**src/rtl/adc_scan_sched.sv**
```systemverilog
// Channel scheduler above the SPI ADC frame engine: merges one-shot requests with a
// round-robin scan and re-tags results for the converter's one-frame address pipeline.
module adc_scan_sched #(
    parameter int unsigned GAP     = 2,
    parameter int unsigned TIMEOUT = 64
) (
    input  logic        iCLK,
    input  logic        iRST,
    input  logic        iRUN,
    input  logic [7:0]  iEN_MASK,
    input  logic [7:0]  iREQ,
    output logic        oSTART,
    output logic [2:0]  oCH,
    input  logic        iDONE,
    input  logic [11:0] iDATA,
    output logic        oVALID,
    output logic [2:0]  oVCH,
    output logic [11:0] oVDATA,
    output logic        oBUSY,
    output logic        oERR
);

    localparam int unsigned CNT_MAX = (TIMEOUT > GAP) ? TIMEOUT : GAP;
    localparam int unsigned CNT_W   = (CNT_MAX > 2) ? $clog2(CNT_MAX) : 1;

    typedef enum logic [1:0] {S_IDLE, S_ISSUE, S_WAIT, S_GAP} state_t;

    state_t             r_state, w_state_nxt;
    logic [CNT_W-1:0]   r_cnt;
    logic [7:0]         r_pend;
    logic [2:0]         r_ptr, r_ch, r_prev_ch, r_vch;
    logic               r_cur_valid, r_cur_pend, r_prev_valid;
    logic               r_start, r_busy, r_valid, r_err;
    logic [11:0]        r_vdata;

    logic               w_go, w_cnt_last, w_gap_last;
    logic               w_load_sel, w_done, w_tmo;
    logic [7:0]         w_clr, w_pend_all;
    logic [2:0]         w_pend_ch, w_scan_ch, w_sel_ch;
    logic               w_scan_hit, w_sel_valid, w_sel_pend;

    assign w_go       = (r_pend != 8'd0) || (iRUN && (iEN_MASK != 8'd0)) || r_prev_valid;
    assign w_cnt_last = (r_cnt == CNT_W'(TIMEOUT - 1));
    assign w_gap_last = (r_cnt == CNT_W'(GAP - 1));

    // State register
    always_ff @(posedge iCLK or negedge iRST) begin
        if (!iRST) r_state <= S_IDLE;
        else       r_state <= w_state_nxt;
    end

    // Next-state logic
    always_comb begin
        w_state_nxt = r_state;
        case (r_state)
            S_IDLE:  if (w_go) w_state_nxt = S_ISSUE;
            S_ISSUE: w_state_nxt = S_WAIT;
            S_WAIT:  if (iDONE || w_cnt_last) w_state_nxt = S_GAP;
            S_GAP:   if (w_gap_last) w_state_nxt = w_go ? S_ISSUE : S_IDLE;
            default: w_state_nxt = S_IDLE;
        endcase
    end

    // Control strobes decoded from state and inputs
    always_comb begin
        w_load_sel = 1'b0;
        w_done     = 1'b0;
        w_tmo      = 1'b0;
        w_clr      = 8'd0;
        if ((r_state == S_IDLE || r_state == S_GAP) && w_state_nxt == S_ISSUE)
            w_load_sel = 1'b1;
        if (r_state == S_WAIT) begin
            w_done = iDONE;
            w_tmo  = !iDONE && w_cnt_last;
        end
        if (r_state == S_ISSUE && r_cur_pend)
            w_clr = 8'd1 << r_ch;
    end

    // Channel selection; pend|iREQ is the pending set that will be visible in ISSUE
    always_comb begin
        w_pend_all = r_pend | iREQ;
        w_pend_ch  = 3'd0;
        for (int i = 7; i >= 0; i--)
            if (w_pend_all[i]) w_pend_ch = 3'(i);
        w_scan_hit = 1'b0;
        w_scan_ch  = r_ptr;
        for (int i = 1; i <= 8; i++) begin
            if (!w_scan_hit && iEN_MASK[3'(int'(r_ptr) + i)]) begin
                w_scan_hit = 1'b1;
                w_scan_ch  = 3'(int'(r_ptr) + i);
            end
        end
        w_sel_ch    = r_prev_ch;
        w_sel_valid = 1'b0;
        w_sel_pend  = 1'b0;
        if (w_pend_all != 8'd0) begin
            w_sel_ch    = w_pend_ch;
            w_sel_valid = 1'b1;
            w_sel_pend  = 1'b1;
        end else if (iRUN && w_scan_hit) begin
            w_sel_ch    = w_scan_ch;
            w_sel_valid = 1'b1;
        end
    end

    always_ff @(posedge iCLK or negedge iRST) begin
        if (!iRST) begin
            r_cnt        <= '0;
            r_pend       <= 8'd0;
            r_ptr        <= 3'd7;
            r_ch         <= 3'd0;
            r_cur_valid  <= 1'b0;
            r_cur_pend   <= 1'b0;
            r_prev_ch    <= 3'd0;
            r_prev_valid <= 1'b0;
            r_start      <= 1'b0;
            r_busy       <= 1'b0;
            r_valid      <= 1'b0;
            r_vch        <= 3'd0;
            r_vdata      <= 12'd0;
            r_err        <= 1'b0;
        end else begin
            r_pend  <= (r_pend & ~w_clr) | iREQ;
            r_start <= (w_state_nxt == S_ISSUE);
            r_busy  <= (w_state_nxt != S_IDLE);
            if (r_state != w_state_nxt)
                r_cnt <= '0;
            else if (r_state == S_WAIT || r_state == S_GAP)
                r_cnt <= r_cnt + CNT_W'(1);
            if (w_load_sel) begin
                r_ch        <= w_sel_ch;
                r_cur_valid <= w_sel_valid;
                r_cur_pend  <= w_sel_pend;
                if (w_sel_valid && !w_sel_pend) r_ptr <= w_sel_ch;
            end
            // Result of this frame belongs to the channel addressed one frame earlier
            r_valid <= w_done && r_prev_valid;
            if (w_done && r_prev_valid) begin
                r_vch   <= r_prev_ch;
                r_vdata <= iDATA;
            end
            if (w_done) begin
                r_prev_ch    <= r_ch;
                r_prev_valid <= r_cur_valid;
            end
            if (w_tmo) begin
                r_prev_valid <= 1'b0;
                r_err        <= 1'b1;
            end
        end
    end

    assign oSTART = r_start;
    assign oCH    = r_ch;
    assign oVALID = r_valid;
    assign oVCH   = r_vch;
    assign oVDATA = r_vdata;
    assign oBUSY  = r_busy;
    assign oERR   = r_err;

endmodule

```
**config.mk**
```make
export PLATFORM = asap7
export DESIGN_NAME = adc_scan_sched
export DESIGN_NICKNAME = d
export VERILOG_FILES = /design/src/rtl/adc_scan_sched.sv
export SDC_FILE = /design/constraint.sdc
export NUM_CORES = 1
export LEC_CHECK = 0
export BUFFER_PORTS_ARGS = -buffer_cell BUFx4_ASAP7_75t_R
export CAP_MARGIN = 30
export CORE_MARGIN = 0.75
export CORE_UTILIZATION = 62
export CORNER = WC
export CTS_CLUSTER_DIAMETER = 10
export DETAILED_ROUTE_END_ITERATION = 8
export HOLD_SLACK_MARGIN = 12.0
export PLACE_DENSITY = 0.92
export SETUP_SLACK_MARGIN = 30.0
export SYNTH_ARGS = -nofsm -noshare
export SYNTH_HDL_FRONTEND = slang
export SYNTH_SLANG_ARGS = --single-unit
```
**constraint.sdc**
```tcl
# times in ps, capacitances in fF
create_clock -name iCLK -period 1660 [get_ports iCLK]
set_clock_uncertainty 5 [all_clocks]
set_input_delay 332 -clock iCLK [delete_from_list [all_inputs] [get_ports iCLK]]
set_output_delay 332 -clock iCLK [all_outputs]
set_load 1 [all_outputs]
```
==> impl_metrics.csv, run 1 <==
group,metric,value,unit
clocking,cts.path.max_buffers,2,
synth,ys_types,34,
worst_setup_path,r2r-end,"oCH[0]",
synth,synthArstFlopShare,100.0,%
die,core-area,72.32,µm²
final_layout,area_delta_synth_final,18.23,%
synth,ys_ff_latch,47,
final_layout,antennaDiodeCount,0,
clocking,cts_max_level,2,
place,numPortBuffers,53,
sta,drv_slew,0,
sta,setup-tns-final,0,ps
sta,fin_crit_sh,45.47,%
route,dr.pass1.iters,2,
worst_hold_path,hold_start,"r_cur_valid",
sta,rsz0062_at_grt,"no",
clocking,cts_tree,"built",
power,p_per_area,1924,nW/µm²
clocking,clock_latency,86,ps
grt,grt_pass1_vias,3385,
synth,syn_inst,367,
clocking,cts_post_setup_buffers_inserted,0,
worst_setup_path,crit_slowest_cell,"AO21x1",
grt,grt_max_degree,48,
worst_hold_path,min_path_type,"register to register",
worst_setup_path,crit_buf_inv,2,
synth,ys_warn_count,1,
synth,ys_seq_area_share,38.15,%
worst_setup_path,cpPeakStageDelay,85,ps
sta,setup_violations,0,
die,fp.dieW,10.18,µm
route,drt_iter0_drc,73,
route,wl_m4,114,µm
clocking,path_clk_slew,68,ps
synth,synth.top_cell.area_share,38.15,%
synth,synth_most_common_cell,"INVx1",
run_status,status,"completed",
route,vias,3624,
grt,grt_pass1_wl,1442,µm
final_layout,drive_above_1_share,32.10,%
worst_setup_path,rrSetupSlack,931,ps
worst_setup_path,cp-end-kind,"register",
sta,hold_violations,0,
sta,worst_slew_pin_slew,206.0,ps
synth,ys_dominant_reg_cell,"DFFASRHQNx1",
job,drv_cap,0,
sta,max_slew_margin,35.64,%
clocking,clock-sinks,47,
route,wirelength,859,µm
synth,yosysTopAreaCell,"DFFASRHQNx1",
die,ios,54,
place,dpl.hpwl,680.2,µm
synth,avgSynthCellArea,0.1272,µm²
final_layout,fin_util,76.35,%
route,m2_length,293,µm
worst_hold_path,hold_depth,1,
route,viasPerCell,6.969,
synth,synth_common_cells,"61 x INVx1, 47 x DFFASRHQNx1, 33 x NAND2x1, 30 x AO21x1, 27 x OR3x1",
final_layout,layout.nets,489,
worst_setup_path,cp_max_fo,9,
worst_setup_path,r2r-start,"r_ptr[0]",
worst_setup_path,cp.arrival,807,ps
synth,synth_area,46.70,µm²
synth,ys_top_cells_by_area,"DFFASRHQNx1 38%, NAND2x1 6.2%, INVx1 5.7%",
die,num_rows,31,
sta,period_needed,754.8,ps
sta,timing.fmax,1325,MHz
route,ant_nets,0,
place,place_congestion,0.5670,
worst_setup_path,start_kind,"input pin",
worst_setup_path,required,1712,ps
worst_setup_path,r2r_cells,9,
grt,track_usage,10.63,%
clocking,hold_buffers,0,
clocking,ctsResizeCount,0,
clocking,numCtsBuffers,5,
worst_hold_path,min_to,"r_prev_valid",
route,routedWlPerCell,1.652,µm
grt,grt_overflow,0,
worst_setup_path,crit_family,"simple AND/OR/NAND/NOR gates",
route,remaining_drc_errors,0,
worst_setup_path,crit_chain,"BUFx4 -> OR4x1 -> OAI21x1 -> AND5x1 -> OA211x2 -> AO21x1 -> OR2x2 -> INVx1 -> AOI21x1",
die,die_h,10.18,µm
power,ir_drop,0.6390,mV
route,wl_m3,427,µm
die,dieArea,103.6,µm²
clocking,cts-root-buf,"BUFx2",
power,p_leak,587.2,nW
worst_setup_path,path_class,"input pin to register",
die,start_util,64.58,%
[where the power goes]
group          internal (mW)  leakage, nW  switching [mW]
registers             0.0370          122         0.00769
logic                 0.0261          453          0.0211
clock network        0.00500         11.8         0.00876
[worst reg2reg max path, stage delays in order (launching register included)]
cell and delay, ps:
DFFASRHQNx1 163, INVx1 95, OA211x2 100, OR3x1 60
AND4x2 47, AND4x1 41, OR5x1 79, XNOR2x1 37
AO21x1 46, AOI22x1 24
[stage by stage]
stage	hold slack (ps)	worst slack [ps]	cell area, µm²	power (mW)	cells
floorplan	72.23	904.4	48.71	0.07880	413
global placement	75.18	825.5	54.47	0.09204	512
detailed placement	80.89	815.1	54.47	0.09288	512
CTS	76.42	910.8	55.21	0.1061	520
global route	78.04	898.9	55.21	0.1102	520
finish	76.84	905.2	55.21	0.1063	520
[routing by layer]
layer / global-route usage, % / part of all wire, % / vias up
M7: 0 / 0 / -
M6: 0 / 0 / 0
M5: 2.481 / 2.8 / 0
M4: 2.662 / 13 / 26
M3: 22.10 / 50 / 269
M2: 24.64 / 34 / 1952
M1: - / - / 1377
[how the worst max path moves through the flow]
| stage | slack [ps] | startpoint | depth (start not counted) | end |
|---|---|---|---|---|
| floorplan | 904 | iEN_MASK[7] | 9 | r_ptr[0] |
| finish | 905 | iEN_MASK[6] | 9 | r_ptr[1] |
| global placement | 826 | iEN_MASK[6] | 9 | r_ptr[2] |
| global route | 899 | iEN_MASK[6] | 9 | r_ptr[1] |
| detailed placement | 815 | iEN_MASK[6] | 9 | r_ptr[0] |
| CTS | 911 | iEN_MASK[6] | 9 | r_ptr[0] |
[flip-flops by register name, summed over array words and instances, names as in the netlist]
name and flops:
oBUSY 1, oCH 3, oERR 1, oSTART 1
oVALID 1, oVCH 3, oVDATA 12, r_cnt 6
r_cur_pend 1, r_cur_valid 1, r_pend 8, r_prev_ch 3
r_prev_valid 1, r_ptr 3, r_state 2
[placed cells by master (no fill, tap or decap), types with 9 or more instances in the layout]
cell type | Yosys | final
INVx1 | 61 | 61
BUFx4 | 0 | 53
DFFASRHQNx1 | 47 | 47
TIEHIx1 | 1 | 47
NAND2x1 | 33 | 33
AO21x1 | 30 | 30
OR3x1 | 27 | 27
AND2x2 | 23 | 23
OA211x2 | 22 | 22
OA21x2 | 19 | 19
AND3x1 | 12 | 12
AND4x1 | 11 | 11
OAI21x1 | 10 | 10
OR2x2 | 9 | 9
[final cells by class]
class                      count  area [µm²]
multi-input combinational    241       24.64
timing repair buffer          54       5.482
tap                           62       1.808
clock buffer                   6      0.5686
clock inverter                 2      0.1750
fill                         367       17.10
inverter                      61       2.668
tie                           47       2.056
sequential                    47       17.82
[logic make-up after synthesis]
| kind of cell | share of synthesized area, % |
|---|---|
| and+or+nand+nor | 27.76 |
| other | 0.09366 |
| buffers and inverters | 8.992 |
| DFF | 38.15 |
| xor gates and xnor gates | 2.435 |
| AOI/OAI and AO/OA | 22.57 |
Note: power is estimated with default switching activity, not from simulation.
==> run 2, diff against run 1 <==
CORE_UTILIZATION = 58   (was 62)
PLACE_DENSITY = 0.87   (was 0.92)
clock period = 787 ps   (was 1660 ps; I/O delays follow)
==> impl_metrics.csv, run 2 (same netlist as run 1, synthesis figures left out) <==
group,metric,value,unit
clocking,cts_max_level,2,
sta,timing.fmax,1406,MHz
clocking,cts_tree,"built",
place,place_congestion,0.5947,
worst_hold_path,hold_depth,2,
route,vias,3549,
grt,grt_overflow,0,
die,ios,54,
grt,grt_pass1_vias,3243,
route,dr.pass1.iters,4,
sta,period_needed,711.1,ps
power,p_int,0.1437,mW
die,dieArea,109.7,µm²
power,p_per_area,4007,nW/µm²
die,start_util,58.47,%
power,p_sw,0.07795,mW
job,drv_cap,0,
sta,max_slew_margin,37.94,%
worst_hold_path,min_path_type,"input pin to register",
clocking,hold_buffers,0,
final_layout,fillers,428,
final_layout,layout.nets,491,
clocking,cts.path.max_buffers,2,
worst_setup_path,cp-end-kind,"register",
power,seqPwrFrac,42.5,%
die,core-area,79.87,µm²
worst_setup_path,path_class,"register to register",
sta,setup-tns-final,0,ps
clocking,ctsResizeCount,0,
route,viasPerCell,6.747,
worst_setup_path,cp_max_fo,15,
final_layout,area_delta_synth_final,18.76,%
route,routedWlPerCell,1.690,µm
final_layout,fin_cells,526,
final_layout,drive_above_1_share,32.39,%
die,die_h,10.47,µm
die,fp.dieW,10.47,µm
route,ant_nets,0,
grt,grt_max_degree,48,
clocking,cts-root-buf,"BUFx2",
route,drt_iter0_drc,104,
power,ir_drop,1.401,mV
place,numPortBuffers,53,
worst_setup_path,r2r_cells,9,
clocking,clock-sinks,47,
route,remaining_drc_errors,0,
worst_setup_path,cp.arrival,764,ps
final_layout,largest_reg_flops,12,
sta,fin_crit_sh,90.36,%
final_layout,antennaDiodeCount,0,
run_status,status,"completed",
final_layout,final_cell_mix,"61 x INVx1, 53 x BUFx4, 47 x DFFASRHQNx1, 47 x TIEHIx1, 33 x NAND2x1",
power,power_frac_clock,12.4,%
sta,rsz0062_at_grt,"no",
final_layout,layout_commonest_cell,"INVx1",
final_layout,fin_util,69.44,%
place,place_inst,518,
sta,hold_violations,0,
clocking,cts_post_setup_buffers_inserted,0,
worst_setup_path,start_kind,"register",
worst_setup_path,required,840,ps
power,swShare,35.08,%
grt,grt_pass1_wl,1459,µm
sta,setup_violations,0,
place,dpl.hpwl,708,µm
power,comb_power_share,45.1,%
route,wirelength,889,µm
grt,track_usage,10.12,%
clocking,numCtsBuffers,5,
clocking,path_clk_slew,68,ps
sta,worst_slew_pin_slew,198.6,ps
clocking,clock_latency,86,ps
power,p_leak,589.7,nW
die,num_rows,33,
sta,drv_slew,0,
[run 2: per-stage QoR]
stage / hold slack [ps] / instance area [µm²] / worst slack [ps] / power, mW
global placement: 74.95 / 54.75 / 100.8 / 0.1944
global route: 63.81 / 55.46 / 56.06 / 0.2311
detailed placement: 76.91 / 54.75 / 86.86 / 0.1962
finish: 71.14 / 55.46 / 75.86 / 0.2222
CTS: 70.41 / 55.46 / 83.72 / 0.2230
floorplan: 72.23 / 48.71 / 201.4 / 0.1656
[run 2: cell type report]
class / instances / area, µm² / share of cell area (%)
Clock buffer: 7 / 0.6124 / 1.104
Timing Repair Buffer: 56 / 5.642 / 10.17
Multi-Input combinational cell: 241 / 24.64 / 44.43
Inverter: 61 / 2.668 / 4.811
Sequential cell: 47 / 17.82 / 32.12
Clock inverter: 1 / 0.1021 / 0.1840
Tie cell: 47 / 2.056 / 3.707
Tap cell: 66 / 1.925 / 3.470
[run 2: worst paths after layout]
check	startpoint	end	slack (ps)
hold reg to reg	oERR	oERR	73
min in group asynchronous	iRST	r_cnt[0]	82
setup reg to reg	r_ptr[0]	oCH[0]	76
max in group asynchronous	iRST	r_ptr[1]	593
setup / recovery	r_ptr[0]	oCH[0]	76
hold / removal	iDONE	oERR	71
[run 2: power groups by stage]
| stage | clock network (mW) | logic [mW] | registers, mW |
|---|---|---|---|
| finish | 0.0276 | 0.100 | 0.0944 |
| global route | 0.0297 | 0.105 | 0.0959 |
| CTS | 0.0282 | 0.100 | 0.0944 |
| detailed placement | 0 | 0.100 | 0.0961 |
| global placement | 0 | 0.0987 | 0.0957 |
| floorplan | 0 | 0.0749 | 0.0907 |
[run 2: per-layer routing]
metal	up-vias	wire, µm	share of wire [%]	GRT usage [%]
M7	-	0	0	0
M2	1892	314	35	23.19
M6	0	0	0	0
M1	1381	-	-	-
M5	0	24	2.7	2.489
M4	29	104	12	2.795
M3	247	445	50	20.94
[run 2: worst max-delay path, stage by stage, from the launching register on]
cell and delay (ps):
DFFASRHQNx1 159, INVx1 90, OA211x2 96, OR3x1 60, AND4x2 47, AND4x1 40, OR5x1 79, XNOR2x1 36
AO21x1 44, AOI22x1 24
==> run 3, diff against run 2 <==
ABC_AREA = 1   (was unset)
HOLD_SLACK_MARGIN = 15.0   (was 12.0)
==> impl_metrics.csv, run 3 <==
group,metric,value,unit
synth,ys_dominant_reg_cell,"DFFASRHQNx1",
synth,synth.top_cell.area_share,37.44,%
grt,grt_pass1_wl,1455,µm
worst_setup_path,path_class,"register to register",
route,m2_length,310,µm
grt,grt_pass1_vias,3284,
clocking,cts_tree,"built",
route,vias,3460,
final_layout,seq_area,17.82,µm²
job,drv_cap,0,
worst_setup_path,start_kind,"register",
die,start_util,59.23,%
synth,syn_inst,373,
place,place_inst,532,
synth,synth_area,47.59,µm²
die,fp.dieW,10.56,µm
sta,setup-tns-final,0,ps
synth,ys_top_cells_by_area,"DFFASRHQNx1 37%, NOR2x1 6.4%, AOI21x1 6.4%",
route,dr.pass1.iters,3,
place,dpl.hpwl,692.7,µm
route,routedWlPerCell,1.587,µm
worst_setup_path,cp.arrival,727,ps
worst_setup_path,required,844,ps
place,numPortBuffers,53,
final_layout,fillers,415,
final_layout,layout.nets,505,
sta,max_slew_margin,43.20,%
final_layout,stdcell_area,56.95,µm²
sta,period_needed,669.7,ps
synth,synthArstFlopShare,100.0,%
final_layout,final_cell_mix,"65 x INVx1, 53 x BUFx4, 47 x DFFASRHQNx1, 47 x TIEHIx1, 35 x NOR2x1",
clocking,hold_buffers,0,
run_status,status,"completed",
synth,yosysTopAreaCell,"DFFASRHQNx1",
final_layout,fin_cells,540,
power,p_per_area,3763,nW/µm²
die,num_rows,33,
final_layout,drive_above_1_share,25.53,%
worst_setup_path,cp-end-kind,"register",
die,dieArea,111.5,µm²
clocking,ctsResizeCount,0,
power,power,0.2143,mW
sta,worst_slew_pin_slew,181.8,ps
synth,ys_ff_latch,47,
clocking,numCtsBuffers,5,
final_layout,multiInputGateArea,25.24,µm²
grt,grt_overflow,0,
final_layout,antennaDiodeCount,0,
sta,rsz0062_at_grt,"no",
sta,setup_violations,0,
grt,track_usage,9.931,%
die,ios,54,
route,viasPerCell,6.407,
sta,timing.fmax,1493,MHz
worst_setup_path,cp_max_fo,19,
route,remaining_drc_errors,0,
clocking,cts_max_level,2,
synth,ys_types,37,
final_layout,layout_commonest_cell,"INVx1",
die,core-area,80.35,µm²
clocking,clock-sinks,47,
synth,ys_seq_area_share,37.44,%
final_layout,largest_reg_flops,12,
sta,hold_violations,0,
clocking,cts.path.max_buffers,2,
sta,finalHoldWorstSlack,72.90,ps
route,wl_m3,459,µm
final_layout,area_delta_synth_final,19.67,%
sta,drv_slew,0,
grt,grt_max_degree,48,
clocking,cts-root-buf,"BUFx2",
die,die_h,10.56,µm
route,wirelength,857,µm
route,drt_iter0_drc,124,
worst_hold_path,min_path_type,"input pin to register",
power,ir_drop,1.419,mV
sta,fin_crit_sh,85.09,%
synth,ys_warn_count,1,
synth,avgSynthCellArea,0.1276,µm²
clocking,clock_latency,88,ps
route,wl_m4,56,µm
clocking,path_clk_slew,73,ps
clocking,cts_post_setup_buffers_inserted,0,
synth,synth_common_cells,"65 x INVx1, 47 x DFFASRHQNx1, 35 x NOR2x1, 31 x AO21x1, 26 x AOI21x1",
power,p_leak,579.0,nW
route,ant_nets,0,
synth,synth_most_common_cell,"INVx1",
place,place_congestion,0.5994,
place,place_area,56.09,µm²
-- run 3: cell count changes in the layout (fill, tap and decap cells not counted), sizes merged, moves of 5 or more --
cell,previous run,this run
AND3,12,22
AND4,14,6
AOI21,7,26
INV,62,77
NAND2,33,21
NOR2,2,40
OA21,19,6
OA211,22,0
OAI21,10,24
OAI22,1,6
OR2,9,0
OR3,27,6
XOR2,1,7
-- run 3: layer usage --
layer	up-vias	track usage [%]	share of wire (%)
M2	1891	22.25	36
M7	-	0	0
M5	0	2.511	3.5
M1	1364	-	-
M6	0	0	0
M3	163	21.33	54
M4	42	2.083	6.5
-- run 3: logic make-up after synthesis --
kind of cell / count (synthesis) / synth area share [%]
simple gates: 136 / 27.79
compound gates: 97 / 22.18
buf+inv: 83 / 9.436
flops: 47 / 37.44
xor+xnor: 9 / 3.064
other cells: 1 / 0.09191
-- run 3: through the flow --
| stage | setup slack (ps) | util [%] |
|---|---|---|
| after CTS | 119.5 | 70.88 |
| after floorplan | 216.9 | - |
| after detailed placement | 130.5 | 69.81 |
| final | 117.3 | 70.88 |
| after global placement | 142.3 | 69.81 |
| after global routing | 85.23 | 70.88 |
-- run 3: area by class of cell --
cell class | instances | area share (%)
sequential | 47 | 31.29
clock buffer | 5 | 0.6400
tie | 47 | 3.610
multi-input combinational | 242 | 44.32
tap | 66 | 3.379
timing repair buffer | 55 | 9.754
inverter | 75 | 6.144
clock inverter | 3 | 0.8705
-- run 3: path summary, 6_finish.rpt --
check | cells past startpoint | to | slack [ps] | start
setup / recovery | 14 | r_ptr[2] | 117 | r_ptr[0]
hold / removal | 2 | oERR | 73 | iDONE
setup reg to reg | 14 | r_ptr[2] | 117 | r_ptr[0]
hold reg to reg | 1 | r_prev_valid | 74 | r_cur_valid
max in group asynchronous | 1 | r_ptr[1] | 592 | iRST
min in group asynchronous | 1 | oVDATA[1] | 80 | iRST
-- run 3: report_power, final --
| part | switching, mW | internal (mW) |
|---|---|---|
| clock | 0.0198 | 0.00720 |
| sequential | 0.0125 | 0.0733 |
| combinational | 0.0533 | 0.0475 |
| total | 0.0857 | 0.128 |
-- run 3: worst max-delay path: stages (launching register included) --
cell and delay, ps:
DFFASRHQNx1 121, BUFx2 91, XNOR2x1 73, OAI21x1 42, AOI21x1 37, NOR2x2 41, NAND3x1 46, NOR2x1 40
NAND2x1 25, NAND2x1 19, NOR2x1 21, OAI21x1 17, AOI21x1 22, OAI21x1 22, AOI21x1 20
